[config.mk]
export PLATFORM = asap7
export DESIGN_NAME = bus_arbiter_flat
export DESIGN_NICKNAME = d
export VERILOG_FILES = /design/src/rtl/bus_arbiter_if.sv /design/src/rtl/bus_arbiter.sv /design/src/flat_wrapper.sv
export SDC_FILE = /design/constraint.sdc
export NUM_CORES = 1
export LEC_CHECK = 0
export ABC_CLOCK_PERIOD_IN_PS = 200
export BUFFER_PORTS_ARGS = -buffer_cell BUFx4_ASAP7_75t_R
export CAP_MARGIN = 40
export CORE_AREA = 1 1 15.4 15.6
export CORNER = BC
export DETAILED_ROUTE_END_ITERATION = 12
export DIE_AREA = 0 0 16.4 16.6
export PLACE_DENSITY_LB_ADDON = 0.1
export SYNTH_ARGS = -nofsm -noshare
export SYNTH_HDL_FRONTEND = slang
export SYNTH_SLANG_ARGS = --single-unit
[constraint.sdc]
# times in ps, capacitances in fF
create_clock -name clk -period 200 [get_ports clk]
set_input_delay 20 -clock clk [delete_from_list [all_inputs] [get_ports clk]]
set_output_delay 20 -clock clk [all_outputs]
set_load 0.5 [all_outputs]
[src/rtl/bus_arbiter_if.sv]
// bus_arbiter_if
//   One memory-bus handshake bundle. The same bundle describes a cache-side
//   requester port and the core-side bus port.
//   master : drives request beats and response acks (a cache controller,
//            or the arbiter towards the core bus)
//   slave  : accepts request beats and produces response beats (the core
//            bus, or the arbiter towards a cache controller)
//   Signals:
//     reqcyc/req/reqtag : request beat valid, address or data, tag
//     reqack            : request beat accepted
//     respcyc/resp/resptag : response beat valid, data, tag
//     respack           : response beat accepted
interface bus_arbiter_if #(
  parameter int DATA_WIDTH = 64,
  parameter int TAG_WIDTH  = 13
);
  logic                  reqcyc;
  logic [DATA_WIDTH-1:0] req;
  logic [TAG_WIDTH-1:0]  reqtag;
  logic                  respack;
  logic                  reqack;
  logic                  respcyc;
  logic [DATA_WIDTH-1:0] resp;
  logic [TAG_WIDTH-1:0]  resptag;

  modport master (
    output reqcyc, req, reqtag, respack,
    input  reqack, respcyc, resp, resptag
  );

  modport slave (
    input  reqcyc, req, reqtag, respack,
    output reqack, respcyc, resp, resptag
  );
endinterface

[src/rtl/bus_arbiter.sv]
// bus_arbiter
//   Shares the core memory bus between the data cache (port 0) and the
//   instruction cache (port 1). One requester owns the whole bus for one
//   complete transaction (request beats plus, for reads, the response
//   burst). Ties are broken round-robin; ownership only changes in IDLE,
//   so there is always one idle cycle between transactions.
//   Ports:
//     clk   : clock, rising edge
//     reset : asynchronous, active-low reset
//     p0    : data-cache requester (slave side of its bundle)
//     p1    : instruction-cache requester (slave side of its bundle)
//     bus   : core memory bus (master side)
//     grant : one-hot bus owner, 0 while idle
module bus_arbiter #(
  parameter int BUS_DATA_WIDTH = 64,
  parameter int BUS_TAG_WIDTH  = 13,
  parameter int BEATS          = 8,
  parameter int WR_BIT         = 12
) (
  input  logic          clk,
  input  logic          reset,
  bus_arbiter_if.slave  p0,
  bus_arbiter_if.slave  p1,
  bus_arbiter_if.master bus,
  output logic [1:0]    grant
);

  localparam int CW = $clog2(BEATS + 1);

  typedef enum logic [1:0] {
    IDLE = 2'd0,
    REQ  = 2'd1,
    RESP = 2'd2
  } state_t;

  state_t        state_q, state_d;
  logic          owner_q, owner_d;
  logic          last_q, last_d;
  logic          wr_q, wr_d;
  logic [CW-1:0] cnt_q, cnt_d;

  // Owner-side view of the two requesters.
  logic                      own_reqcyc;
  logic [BUS_DATA_WIDTH-1:0] own_req;
  logic [BUS_TAG_WIDTH-1:0]  own_reqtag;
  logic                      own_respack;
  logic                      is_write;
  logic                      req_beat;
  logic                      resp_beat;

  always_comb begin
    own_reqcyc  = owner_q ? p1.reqcyc  : p0.reqcyc;
    own_req     = owner_q ? p1.req     : p0.req;
    own_reqtag  = owner_q ? p1.reqtag  : p0.reqtag;
    own_respack = owner_q ? p1.respack : p0.respack;
    // The direction comes from the live tag on the first beat only; later
    // write beats use the copy captured then.
    is_write    = (cnt_q == '0) ? own_reqtag[WR_BIT] : wr_q;
    req_beat    = own_reqcyc & bus.reqack;
    resp_beat   = bus.respcyc & own_respack;
  end

  // State register
  always_ff @(posedge clk or negedge reset) begin
    if (!reset) begin
      state_q <= IDLE;
      owner_q <= 1'b0;
      last_q  <= 1'b1;  // port 0 wins the first tie
      wr_q    <= 1'b0;
      cnt_q   <= '0;
    end else begin
      state_q <= state_d;
      owner_q <= owner_d;
      last_q  <= last_d;
      wr_q    <= wr_d;
      cnt_q   <= cnt_d;
    end
  end

  // Next-state logic
  always_comb begin
    state_d = state_q;
    owner_d = owner_q;
    last_d  = last_q;
    wr_d    = wr_q;
    cnt_d   = cnt_q;
    unique case (state_q)
      IDLE: begin
        if (p0.reqcyc | p1.reqcyc) begin
          // A tie goes to the port that was not served last.
          owner_d = (p0.reqcyc & p1.reqcyc) ? ~last_q : p1.reqcyc;
          last_d  = owner_d;
          cnt_d   = '0;
          state_d = REQ;
        end
      end
      REQ: begin
        if (req_beat) begin
          if (cnt_q == '0) begin
            wr_d = own_reqtag[WR_BIT];
          end
          if (!is_write) begin
            state_d = RESP;
            cnt_d   = '0;
          end else if (cnt_q == CW'(BEATS)) begin
            // address beat plus BEATS data beats are done
            state_d = IDLE;
            cnt_d   = '0;
          end else begin
            cnt_d = cnt_q + 1'b1;
          end
        end
      end
      RESP: begin
        if (resp_beat) begin
          if (cnt_q == CW'(BEATS - 1)) begin
            state_d = IDLE;
            cnt_d   = '0;
          end else begin
            cnt_d = cnt_q + 1'b1;
          end
        end
      end
      default: state_d = IDLE;
    endcase
  end

  // Output logic: everything is steered from the registered state, so an
  // asynchronous reset clears every output immediately.
  always_comb begin
    grant       = 2'b00;
    bus.reqcyc  = 1'b0;
    bus.req     = '0;
    bus.reqtag  = '0;
    bus.respack = 1'b0;
    p0.reqack   = 1'b0;
    p0.respcyc  = 1'b0;
    p0.resp     = '0;
    p0.resptag  = '0;
    p1.reqack   = 1'b0;
    p1.respcyc  = 1'b0;
    p1.resp     = '0;
    p1.resptag  = '0;
    unique case (state_q)
      REQ: begin
        grant      = owner_q ? 2'b10 : 2'b01;
        bus.reqcyc = own_reqcyc;
        bus.req    = own_req;
        bus.reqtag = own_reqtag;
        if (owner_q) begin
          p1.reqack = bus.reqack;
        end else begin
          p0.reqack = bus.reqack;
        end
      end
      RESP: begin
        grant       = owner_q ? 2'b10 : 2'b01;
        bus.respack = own_respack;
        // Data and tag are broadcast; only respcyc marks the owner.
        p0.resp     = bus.resp;
        p0.resptag  = bus.resptag;
        p1.resp     = bus.resp;
        p1.resptag  = bus.resptag;
        if (owner_q) begin
          p1.respcyc = bus.respcyc;
        end else begin
          p0.respcyc = bus.respcyc;
        end
      end
      default: ;
    endcase
  end

endmodule

[src/flat_wrapper.sv]
// flat-port wrapper written by rule: the top's interface ports become plain ports
module bus_arbiter_flat 
#(
  parameter int BUS_DATA_WIDTH = 64,
  parameter int BUS_TAG_WIDTH  = 13,
  parameter int BEATS          = 8,
  parameter int WR_BIT         = 12
)
  (clk, reset, grant, p0_reqcyc, p0_req, p0_reqtag, p0_respack, p0_reqack, p0_respcyc, p0_resp, p0_resptag, p1_reqcyc, p1_req, p1_reqtag, p1_respack, p1_reqack, p1_respcyc, p1_resp, p1_resptag, bus_reqcyc, bus_req, bus_reqtag, bus_respack, bus_reqack, bus_respcyc, bus_resp, bus_resptag);
  bus_arbiter_if #(.DATA_WIDTH((64)), .TAG_WIDTH((13))) p0_i ();
  bus_arbiter_if #(.DATA_WIDTH((64)), .TAG_WIDTH((13))) p1_i ();
  bus_arbiter_if #(.DATA_WIDTH((64)), .TAG_WIDTH((13))) bus_i ();
  input  logic clk;
  input  logic reset;
  output logic [1:0] grant;
  input wire logic [$bits(p0_i.reqcyc)-1:0] p0_reqcyc;
  input wire logic [$bits(p0_i.req)-1:0] p0_req;
  input wire logic [$bits(p0_i.reqtag)-1:0] p0_reqtag;
  input wire logic [$bits(p0_i.respack)-1:0] p0_respack;
  output wire logic [$bits(p0_i.reqack)-1:0] p0_reqack;
  output wire logic [$bits(p0_i.respcyc)-1:0] p0_respcyc;
  output wire logic [$bits(p0_i.resp)-1:0] p0_resp;
  output wire logic [$bits(p0_i.resptag)-1:0] p0_resptag;
  input wire logic [$bits(p1_i.reqcyc)-1:0] p1_reqcyc;
  input wire logic [$bits(p1_i.req)-1:0] p1_req;
  input wire logic [$bits(p1_i.reqtag)-1:0] p1_reqtag;
  input wire logic [$bits(p1_i.respack)-1:0] p1_respack;
  output wire logic [$bits(p1_i.reqack)-1:0] p1_reqack;
  output wire logic [$bits(p1_i.respcyc)-1:0] p1_respcyc;
  output wire logic [$bits(p1_i.resp)-1:0] p1_resp;
  output wire logic [$bits(p1_i.resptag)-1:0] p1_resptag;
  output wire logic [$bits(bus_i.reqcyc)-1:0] bus_reqcyc;
  output wire logic [$bits(bus_i.req)-1:0] bus_req;
  output wire logic [$bits(bus_i.reqtag)-1:0] bus_reqtag;
  output wire logic [$bits(bus_i.respack)-1:0] bus_respack;
  input wire logic [$bits(bus_i.reqack)-1:0] bus_reqack;
  input wire logic [$bits(bus_i.respcyc)-1:0] bus_respcyc;
  input wire logic [$bits(bus_i.resp)-1:0] bus_resp;
  input wire logic [$bits(bus_i.resptag)-1:0] bus_resptag;
  assign p0_i.reqcyc = p0_reqcyc;
  assign p0_i.req = p0_req;
  assign p0_i.reqtag = p0_reqtag;
  assign p0_i.respack = p0_respack;
  assign p0_reqack = p0_i.reqack;
  assign p0_respcyc = p0_i.respcyc;
  assign p0_resp = p0_i.resp;
  assign p0_resptag = p0_i.resptag;
  assign p1_i.reqcyc = p1_reqcyc;
  assign p1_i.req = p1_req;
  assign p1_i.reqtag = p1_reqtag;
  assign p1_i.respack = p1_respack;
  assign p1_reqack = p1_i.reqack;
  assign p1_respcyc = p1_i.respcyc;
  assign p1_resp = p1_i.resp;
  assign p1_resptag = p1_i.resptag;
  assign bus_reqcyc = bus_i.reqcyc;
  assign bus_req = bus_i.req;
  assign bus_reqtag = bus_i.reqtag;
  assign bus_respack = bus_i.respack;
  assign bus_i.reqack = bus_reqack;
  assign bus_i.respcyc = bus_respcyc;
  assign bus_i.resp = bus_resp;
  assign bus_i.resptag = bus_resptag;
  bus_arbiter #(.BUS_DATA_WIDTH(BUS_DATA_WIDTH), .BUS_TAG_WIDTH(BUS_TAG_WIDTH), .BEATS(BEATS), .WR_BIT(WR_BIT)) u_core (.clk(clk), .reset(reset), .p0(p0_i), .p1(p1_i), .bus(bus_i), .grant(grant));
endmodule
==> summary.txt, run 1 <==
STA
  • Fin Setup TNS: -1025 ps
  • Highest Clock Rate: 4.60 GHz
  • Period utilisation layout: 109%
  • Slew HR: 87.3%
  • Slew Viols, Final: 0
  • RSZ-0062 raised after global routing: yes
  • Hold Worst Slack: 10.6 ps
  • Setup Skew: 1.11 ps
  • Tmin final: 218 ps
  • Worst slew pin tran: 40.5 ps
  • Hold Vio Cnt, Final: 0
  • Post-route worst setup slack: -17.6 ps
  • Final setup fails: 85

Floorplan
  • Die height: 16.6 µm
  • Core Area: 206 µm²
  • Row count: 53
  • Initial cell density of the core: 22.8%
  • DIE AREA: 272 µm²
  • # IOs: 478
  • Die X: 16.4 µm

Clock network
  • Clock-pin transition on the worst setup and hold timing paths: 11 ps
  • Clk sinks: 9
  • CTS root buffer: BUFx4
  • Worst skew pair latency: 35 ps
  • Total CTS buffers: 3
  • H-tree level count: 1
  • CTS tree: built
  • Clock Tree Buf Depth: 2

Cells and area
  • Non-Filler Instances: 1027
  • Final Util: 50.0%
  • Share of cells above drive strength 1: 78.3%
  • N_diodes: 0
  • Multi-input combinational cell area: 37.6 µm²
  • Sequential cell area: 3.41 µm²
  • Fillers: 1050
  • Layout area overhead: 119%
  • Final nets: 1161

Route
  • Total length of routed wires: 2630 µm
  • DRT antenna net count: 0
  • Per-cell routed wire length: 2.56 µm
  • DRC viols: 0
  • Vias post-DR: 6305
  • Vias per cell: 6.14
  • Wire length on M2: 722 µm
  • M3 routed WL: 1110 µm
  • WL M4: 553 µm
  • DRT iter0 DRCs: 71
  • First drt pass iteration count: 4

Global route
  • First-pass GRT wire length: 3660 µm
  • M2 Use GR: 17.7%
  • Vias in the first global route: 6464
  • Grt ovf: 0
  • Pin count of the biggest net entering global routing: 53
  • GRT Total Usage: 10.7%
  • Most used routing layer in global routing: M3
  • M4 Usage GRT: 9.50%
  • GRT M3 Usage: 20.0%

Logic synthesis
  • Area leader, netlist: AND2x2
  • Synth cell count leaders: AND2x2, BUFx2, AND3x1
  • Synthesized area per cell: 0.0915 µm²
  • Share of flip-flops with an asynchronous set or reset: 100%
  • Top post-synthesis cells by area: AND2x2, BUFx2, AND3x1
  • Post-synthesis sequential area ratio: 7.29%
  • Post-synth cell types: 30
  • Post-synth top area share: 30.3%
  • Mapped cell area: 46.8 µm²
  • Syn. warnings: 1
  • Synth Register Bits: 9
  • Gate Count Post-Synth: 512
  • Ys flop type: DFFASRHQNx1
  • Most numerous cell in the Yosys netlist: AND2x2

Worst setup path
  • WP data required: 180 ps
  • Slowest stage cell, crit path: DFFASRHQNx1
  • R2R Path Start: u_core.owner_q
  • Startpoint Class: register
  • CP bufs+invs: 4
  • R2R depth: 8
  • Reg2Reg Setup Slack: -14 ps
  • CP arrival: 198 ps
  • Worst path max stage delay: 43 ps
  • CP cell instances: BUFx6f, INVx4, BUFx12f, AO21x1, AND2x2, BUFx4
  • CP max FO: 30
  • Family with the most delay on the worst path: buffers and inverters
  • CP Class: reg -> out
  • CP endpoint kind: primary output
  • Terminus of the critical flop-to-flop path: u_core.cnt_q[0]

Power and ir drop
  • Pwr dens: 37500 mW/mm²
  • Peak VDD IR: 10.6 mV
  • Leakage power: 83.7 nW

Placed design
  • Port Buffer Count: 477
  • Worst slack, placed: 14.8 ps
  • Final Wtd Congestion: 0.632
  • Dpl cells: 999
  • HPWL after DPL: 2200 µm

Outcome
  • Violated checks: negative setup slack
  • Run status: finished, violations left

Flow run
  • Total of max-cap violations: 0

Worst hold path
  • Hold Path Class: in -> async
## layer usage
layer	vias to the layer above	part of all wire [%]
M2	3008	27
M7	-	0
M5	0	9.3
M1	2422	-
M3	642	42
M6	0	0
M4	233	21
## registers in the layout (all words and copies together) (netlist names)
| name | cells |
|---|---|
| u_core.owner_q | 1 |
| u_core.state_q | 2 |
| u_core.last_q | 1 |
| u_core.wr_q | 1 |
| u_core.cnt_q | 4 |
## cell families after synthesis
| kind of cell | count (synthesis) | synth area share (%) |
|---|---|---|
| buffers and inverters | 132 | 20.8 |
| AO/OA/AOI/OAI | 105 | 21.8 |
| flip-flops | 9 | 7.29 |
| AND/OR/NAND/NOR | 265 | 50.1 |
| other | 1 | 0.0934 |
## worst min-delay path: cells and delay by family
family / cells / cell delay, ps
buffers and inverters: 3 / 48
## cells in the final DEF (no fill, tap or decap), types with 2 or more instances in the layout
cell type and count:
OA211x2 3, DFFASRHQNx1 9, BUFx16f 4, BUFx2 3, AND3x1 71, NOR2x1 4
AO21x2 3, AND2x2 117, AND3x4 11, OA31x2 3, BUFx3 16, INVx2 2
BUFx4f 17, BUFx12f 8, OAI21x1 3, BUFx6f 42, OA21x2 6, TIEHIx1 9
OAI22x1 2, AO21x1 81, AND2x4 46, BUFx4 432, INVx1 6, NAND2x1 7
## metrics by stage
step	power, mW	cell area [µm²]
floorplan	1.96	47.2
global placement	3.13	92.0
detailed placement	3.13	92.0
CTS	3.64	98.8
global route	4.00	103
finish	3.86	103
## power breakdown
| part | total, mW | internal (mW) | switching (mW) |
|---|---|---|---|
| logic | 3.66 | 2.33 | 1.33 |
| clock network | 0.0661 | 0.0420 | 0.0240 |
| registers | 0.129 | 0.106 | 0.0227 |
## worst max path at each step
stage	from	to	slack, ps	cells past startpoint
final	u_core.owner_q	bus_req[44]	-18	6
after global routing	u_core.owner_q	bus_reqtag[5]	-23	6
after CTS	u_core.owner_q	bus_reqtag[11]	-13	6
after detailed placement	u_core.state_q[0]	bus_req[51]	15	5
after global placement	u_core.owner_q	bus_req[0]	16	6
after floorplan	u_core.cnt_q[3]	u_core.cnt_q[0]	17	5
## area by class of cell
class / instances / share of cell area [%]
Clock buffer: 4 / 0.369
Inverter: 9 / 0.454
Multi-Input combinational cell: 370 / 36.6
Sequential cell: 9 / 3.32
Tap cell: 106 / 3.01
Tie cell: 9 / 0.383
Timing Repair Buffer: 520 / 55.9
## timing repair
action | 4_1_cts | 5_1_grt
setup buffers | 8 | 5
hold buffers | 2 | 0
gates cloned | 3 | 6
pin swaps | 19 | 21
setup endpoints to repair | 236 | 229
hold endpoints to repair | 9 | 0
resized for setup | 131 | 44
(Power assumes the default switching activity.)
==> run 2: changes to the inputs <==
--- a/config.mk
+++ b/config.mk
@@ -12,7 +12,7 @@
 export CORNER = BC
 export DETAILED_ROUTE_END_ITERATION = 12
 export DIE_AREA = 0 0 16.4 16.6
-export PLACE_DENSITY_LB_ADDON = 0.1
+export PLACE_DENSITY_LB_ADDON = 0.08
 export SYNTH_ARGS = -nofsm -noshare
 export SYNTH_HDL_FRONTEND = slang
 export SYNTH_SLANG_ARGS = --single-unit
==> run 2 against run 1 <==
Compared with the run above: the flow still finishes with violations (negative setup slack); hold slack worse by 0.28 ps; flip-flop and latch count stayed put; first-iteration DRC count is 21% higher; register-to-register slack better by 5 ps; utilization is 5.5 points higher; clock skew is 0.33 ps lower; total power is 14% higher; count of clock-buffer cells in the layout stayed put; cell area is 11% higher; combinational power is 15% higher; sequential share of layout area is 0.33 points lower; critical path type unchanged.
==> summary.txt, run 2 (synthesis results as in run 1) <==
Route
  • DRC viols: 0 (unchanged)
  • First drt pass iteration count: 4 (unchanged)
  • Vias post-DR: 6589 (was 6305)
  • Total length of routed wires: 2820 µm (was 2630 µm)
  • DRT antenna net count: 0 (unchanged)
  • DRT iter0 DRCs: 86 (was 71)
  • Per-cell routed wire length: 2.67 µm (was 2.56 µm)
  • Vias per cell: 6.25 (was 6.14)

Cells and area
  • N_diodes: 0 (unchanged)
  • Layout area overhead: 143% (was 119%)
  • Commonest non-fill, non-tap cell in the layout: BUFx4 (unchanged)
  • Fillers: 1017 (was 1050)
  • Share of cells above drive strength 1: 82.7% (was 78.3%)
  • Most frequent cells in the layout: BUFx4, AND2x2, BUFx6f (was BUFx4, AND2x2, AO21x1)
  • Biggest register: u_core.cnt_q (unchanged)
  • Final nets: 1188 (was 1161)
  • Largest regs: u_core.cnt_q: 4 flops, u_core.state_q: 2 flops (unchanged)
  • Largest register FFs: 4 (unchanged)
  • Post-route cell area: 114 µm² (was 103 µm²)

Floorplan
  • Row count: 53 (unchanged)
  • Core Area: 206 µm² (unchanged)
  • Initial cell density of the core: 22.8% (unchanged)
  • Die height: 16.6 µm (unchanged)
  • # IOs: 478 (unchanged)
  • Die X: 16.4 µm (unchanged)
  • DIE AREA: 272 µm² (unchanged)

Worst setup path
  • CP max FO: 20 (was 30)
  • Critical path depth: 6 (unchanged)
  • Slowest stage cell, crit path: DFFASRHQNx1 (unchanged)
  • CP bufs+invs: 3 (was 4)
  • Reg2Reg Setup Slack: -9 ps (was -14 ps)
  • Worst Setup EP: bus_req[39] (was bus_req[44])
  • Startpoint Class: register (unchanged)
  • CP Class: reg -> out (unchanged)
  • CP cell instances: BUFx6f, BUFx6f, AND2x2, AO21x1, AND2x2, BUFx4 (was BUFx6f, INVx4, BUFx12f, AO21x1, AND2x2, BUFx4)
  • R2R depth: 9 (was 8)
  • CP endpoint kind: primary output (unchanged)
  • Crit path from: u_core.owner_q (unchanged)
  • Family with the most delay on the worst path: buffers and inverters (unchanged)
  • R2R Path Start: u_core.owner_q (unchanged)
  • CP arrival: 198 ps (about the same)
  • Worst path max stage delay: 44 ps (was 43 ps)
  • WP data required: 180 ps (about the same)
  • Terminus of the critical flop-to-flop path: u_core.cnt_q[1] (was u_core.cnt_q[0])

Clock network
  • CTS root buffer: BUFx4 (unchanged)
  • Clock-pin transition on the worst setup and hold timing paths: 10 ps (was 11 ps)
  • H-tree level count: 1 (unchanged)
  • Clk sinks: 9 (unchanged)
  • Total CTS buffers: 3 (unchanged)
  • Clock Tree Buf Depth: 2 (unchanged)
  • Worst skew pair latency: 35 ps (about the same)
  • CTS tree: built (unchanged)

Power and ir drop
  • Clock power share: 1.5% (was 1.7%)
  • Peak VDD IR: 10.9 mV (was 10.6 mV)
  • Leakage power: 97.6 nW (was 83.7 nW)
  • Gate power share: 95.6% (was 95.0%)
  • Internal power: 2.86 mW (was 2.48 mW)
  • Sequential Power Share: 3.0% (was 3.3%)
  • Pwr dens: 38500 mW/mm² (was 37500 mW/mm²)
  • Sw Share: 34.8% (was 35.7%)
  • Switching pwr: 1.53 mW (was 1.38 mW)
  • Overall power: 4.39 mW (was 3.86 mW)

Global route
  • Pin count of the biggest net entering global routing: 46 (was 53)
  • M4 Usage GRT: 9.68% (was 9.50%)
  • GRT M3 Usage: 19.4% (was 20.0%)
  • GRT Total Usage: 10.6% (was 10.7%)
  • Grt ovf: 0 (unchanged)
  • Vias in the first global route: 6241 (was 6464)
  • Most used routing layer in global routing: M3 (unchanged)
  • M2 Use GR: 17.5% (was 17.7%)
  • First-pass GRT wire length: 3610 µm (was 3660 µm)

Placed design
  • DP Area: 92.3 µm² (was 92.0 µm²)
  • Port Buffer Count: 477 (unchanged)
  • HPWL after DPL: 2200 µm (about the same)
  • Final Wtd Congestion: 0.591 (was 0.632)

Flow run
  • Total of max-cap violations: 0 (unchanged)

Outcome
  • Violated checks: negative setup slack (unchanged)
  • Run status: finished, violations left (unchanged)

STA
  • RSZ-0062 raised after global routing: yes (unchanged)
  • Slew Viols, Final: 0 (unchanged)
  • Final setup fails: 89 (was 85)
  • Slew HR: 83.5% (was 87.3%)
  • Period utilisation layout: 109% (about the same)
  • Post-route worst setup slack: -17.7 ps (was -17.6 ps)
  • Worst slew pin tran: 52.9 ps (was 40.5 ps)
  • Highest Clock Rate: 4.59 GHz (was 4.60 GHz)
  • Tmin final: 218 ps (about the same)
  • Hold Vio Cnt, Final: 0 (unchanged)
  • Hold Worst Slack: 10.4 ps (was 10.6 ps)
  • Setup Skew: 0.784 ps (was 1.11 ps)

Worst hold path
  • Hold Path Class: in -> async (unchanged)
## run 2: changes by cell type in the layout (fill, tap and decap cells not counted), sizes merged
cell  change
BUF      +26
INV       +1
## run 2: worst min-delay path by stage
| stage | start | to | slack [ps] | cells after the start |
|---|---|---|---|---|
| 6_report | reset | u_core.owner_q | 10 | 3 |
| 5_1_grt | reset | u_core.owner_q | 12 | 3 |
| 4_1_cts | reset | u_core.owner_q | 11 | 3 |
| 3_5_place_dp | reset | u_core.last_q | 25 | 1 |
| 3_3_place_gp | reset | u_core.last_q | 25 | 1 |
| 2_1_floorplan | reset | u_core.last_q | -6 | 0 |
## run 2: what timing repair did
item | in CTS | in global routing
gates resized for setup | 53 | 303
hold buffers | 2 | 0
endpoints found under the setup margin | 218 | 218
gates cloned | 7 | 21
setup buffers | 11 | 12
hold endpoints to repair | 9 | 0
pin swaps | 6 | 51
## run 2: final cells by class
| class | count | area [µm²] | area share, % |
|---|---|---|---|
| clock buffers | 4 | 0.379 | 0.333 |
| inverters | 9 | 0.583 | 0.512 |
| multi-input cells | 370 | 41.2 | 36.1 |
| flip-flops and latches | 9 | 3.41 | 2.99 |
| well taps | 106 | 3.09 | 2.71 |
| tie cells | 9 | 0.394 | 0.345 |
| repair buffers | 546 | 64.8 | 56.9 |
| repair inverters | 1 | 0.117 | 0.102 |
## run 2: power by group through the flow
stage | Clock, mW | Sequential (mW) | Combinational [mW]
floorplan | 0 | 0.132 | 1.83
global placement | 0 | 0.129 | 3.03
detailed placement | 0 | 0.130 | 3.04
CTS | 0.0649 | 0.131 | 3.36
global route | 0.0680 | 0.131 | 4.35
finish | 0.0646 | 0.130 | 4.20
## run 2: per-layer routing
| metal | part of all wire (%) | wire, µm |
|---|---|---|
| M7 | 0 | 0 |
| M6 | 0 | 0 |
| M3 | 43 | 1200 |
| M5 | 10 | 283 |
| M2 | 27 | 766 |
| M4 | 20 | 566 |
## run 2: worst min-delay path, cell delays in order
cell	delay, ps
BUFx2	10
BUFx4	16
BUFx2	21
## run 2: through the flow
step	cells	util [%]	setup TNS [ps]	setup WS (ps)
after global placement	998	44.9	0	5.20
final	1054	55.5	-1055	-17.7
after global routing	1054	55.5	-1557	-21.7
after floorplan	520	-	0	17.4
after detailed placement	998	44.9	0	3.24
after CTS	1022	47.1	-896	-15.2
==> run 3: changes to the inputs <==
--- a/config.mk
+++ b/config.mk
@@ -6,7 +6,7 @@
 export NUM_CORES = 1
 export LEC_CHECK = 0
 export ABC_CLOCK_PERIOD_IN_PS = 200
-export BUFFER_PORTS_ARGS = -buffer_cell BUFx4_ASAP7_75t_R
+export BUFFER_PORTS_ARGS = -buffer_cell BUFx2_ASAP7_75t_R
 export CAP_MARGIN = 40
 export CORE_AREA = 1 1 15.4 15.6
 export CORNER = BC
==> run 3 against run 2 <==
Compared with the run above: setup slack better by 5.4 ps; cell area fell by 26%; the flow finishes with violations (negative hold slack, negative setup slack); die area unchanged; critical endpoint is now bus_req[46]; combinational power decreased by 29%; clock skew grew 0.31 ps; critical path depth did not move.
==> summary.txt, run 3 (synthesis results as in run 1) <==
Placed design
  • Worst slack, placed: 11.5 ps (was 3.24 ps)
  • HPWL after DPL: 2090 µm (was 2200 µm)
  • DP Area: 78.1 µm² (was 92.3 µm²)
  • Final Wtd Congestion: 0.598 (was 0.591)
  • Port Buffer Count: 477 (unchanged)

Outcome
  • Violated checks: negative hold slack, negative setup slack (was negative setup slack)
  • Run status: finished, violations left (unchanged)

STA
  • Highest Clock Rate: 4.71 GHz (was 4.59 GHz)
  • RSZ-0062 raised after global routing: yes (unchanged)
  • Setup Skew: 1.10 ps (was 0.784 ps)
  • Tmin final: 212 ps (was 218 ps)
  • Hold Worst Slack: -0.0680 ps (was 10.4 ps)
  • Fin Setup TNS: -706 ps (was -1055 ps)
  • Slew HR: 85.3% (was 83.5%)
  • Period utilisation layout: 106% (was 109%)
  • Hold Vio Cnt, Final: 1 (was 0)
  • Worst slew pin tran: 47.1 ps (was 52.9 ps)
  • Post-route worst setup slack: -12.4 ps (was -17.7 ps)
  • Final setup fails: 82 (was 89)
  • Slew Viols, Final: 0 (unchanged)

Floorplan
  • DIE AREA: 272 µm² (unchanged)
  • Die X: 16.4 µm (unchanged)
  • Row count: 53 (unchanged)
  • Core Area: 206 µm² (unchanged)
  • # IOs: 478 (unchanged)
  • Die height: 16.6 µm (unchanged)
  • Initial cell density of the core: 22.8% (unchanged)

Global route
  • GRT Total Usage: 10.1% (was 10.6%)
  • Grt ovf: 0 (unchanged)
  • First-pass GRT wire length: 3430 µm (was 3610 µm)
  • Pin count of the biggest net entering global routing: 78 (was 46)
  • Vias in the first global route: 5879 (was 6241)

Power and ir drop
  • Internal power: 1.93 mW (was 2.86 mW)
  • Leakage power: 63.1 nW (was 97.6 nW)
  • Pwr dens: 37700 mW/mm² (was 38500 mW/mm²)
  • Clock power share: 2.1% (was 1.5%)
  • Sw Share: 39.7% (was 34.8%)
  • Switching pwr: 1.27 mW (was 1.53 mW)
  • Overall power: 3.20 mW (was 4.39 mW)
  • Gate power share: 93.8% (was 95.6%)
  • Peak VDD IR: 8.49 mV (was 10.9 mV)
  • Sequential Power Share: 4.1% (was 3.0%)

Worst setup path
  • WP data required: 180 ps (about the same)
  • CP max FO: 16 (was 20)
  • Startpoint Class: register (unchanged)
  • CP arrival: 192 ps (was 198 ps)
  • CP endpoint kind: primary output (unchanged)
  • CP Class: reg -> out (unchanged)

Clock network
  • CTS tree: built (unchanged)
  • Clk sinks: 9 (unchanged)
  • CTS root buffer: BUFx4 (unchanged)
  • Clock Tree Buf Depth: 2 (unchanged)
  • Worst skew pair latency: 35 ps (about the same)
  • Total CTS buffers: 3 (unchanged)
  • Clock-pin transition on the worst setup and hold timing paths: 10 ps (about the same)
  • H-tree level count: 1 (unchanged)

Route
  • Wire length on M2: 716 µm (was 766 µm)
  • Total length of routed wires: 2470 µm (was 2820 µm)
  • DRC viols: 0 (unchanged)
  • Per-cell routed wire length: 2.42 µm (was 2.67 µm)
  • DRT iter0 DRCs: 72 (was 86)
  • Vias post-DR: 6084 (was 6589)
  • First drt pass iteration count: 4 (unchanged)
  • Vias per cell: 5.96 (was 6.25)
  • DRT antenna net count: 0 (unchanged)
  • M3 routed WL: 959 µm (was 1200 µm)
  • WL M4: 516 µm (was 566 µm)

Cells and area
  • Final nets: 1155 (was 1188)
  • Largest regs: u_core.cnt_q: 4 flops, u_core.state_q: 2 flops (unchanged)
  • Largest register FFs: 4 (unchanged)
  • Share of cells above drive strength 1: 77.3% (was 82.7%)
  • Layout area overhead: 80.9% (was 143%)
  • N_diodes: 0 (unchanged)
  • Commonest non-fill, non-tap cell in the layout: BUFx2 (was BUFx4)
  • Most frequent cells in the layout: BUFx2, AND2x2, AND3x1, AO21x1, BUFx3 (was BUFx4, AND2x2, BUFx6f)
  • Post-route cell area: 84.7 µm² (was 114 µm²)
  • Biggest register: u_core.cnt_q (unchanged)

Worst hold path
  • Hold Path Class: in -> async (unchanged)

Flow run
  • Total of max-cap violations: 0 (unchanged)
[run 3: cell types whose count changed in the layout (fill, tap and decap cells not counted), moves of 11 or more]
| cell | change |
|---|---|
| BUFx12f | -11 |
| BUFx3 | +35 |
| BUFx4f | -42 |
| AND3x1 | +44 |
| BUFx4 | -366 |
| AND3x4 | -44 |
| BUFx6f | -81 |
| BUFx2 | +437 |
[run 3: final timing paths]
check / start / end / slack [ps] / depth (start not counted)
max in group asynchronous: reset / u_core.cnt_q[3] / 169 / 4
min: reset / u_core.last_q / -0.07 / 3
min reg2reg: u_core.wr_q / u_core.wr_q / 51 / 2
min in group clk: p1_reqcyc / u_core.owner_q / 15 / 3
max reg2reg: u_core.owner_q / u_core.cnt_q[1] / 8 / 7
max: u_core.owner_q / bus_req[46] / -12 / 6
[run 3: power groups by stage]
stage,registers [mW],clock network (mW),logic (mW)
2_1_floorplan,0.132,0,1.83
3_3_place_gp,0.135,0,2.63
3_5_place_dp,0.135,0,2.61
4_1_cts,0.130,0.0673,2.95
5_1_grt,0.132,0.0698,3.14
6_report,0.130,0.0664,3.00
[run 3: timing repair]
action,CTS,global route
hold buffers,3,0
endpoints found under the setup margin,235,214
pin swaps,17,29
hold endpoints to repair,9,0
resized for setup,87,22
setup buffers,6,2
gates cloned,4,3
[run 3: area by class of cell]
cell class / count / area (µm²)
inverters: 9 / 0.467
multi-input cells: 370 / 35.8
fillers: 1199 / 121
tie cells: 9 / 0.394
well taps: 106 / 3.09
clock buffers: 4 / 0.379
repair buffers: 514 / 41.2
flip-flops and latches: 9 / 3.41
[run 3: stage by stage]
stage | cells | util [%]
after global routing | 1021 | 41.2
after global placement | 999 | 38.0
after CTS | 1016 | 40.5
after detailed placement | 999 | 38.0
after floorplan | 520 | -
final | 1021 | 41.2
[run 3: worst max-delay path, cell delays in order, from the launching register on]
cell,delay (ps)
DFFASRHQNx1,46
BUFx6f,21
BUFx8,25
AND2x2,19
AO21x1,15
AND2x2,13
BUFx2,13
[run 3: layer usage]
layer / GRT usage [%] / vias to the layer above / part of all wire (%)
M3: 17.8 / 621 / 39
M2: 17.4 / 2815 / 29
M4: 8.76 / 236 / 21
M5: 6.58 / 2 / 11
M7: 0 / - / 0
M1: - / 2410 / -
M6: 0 / 0 / 0
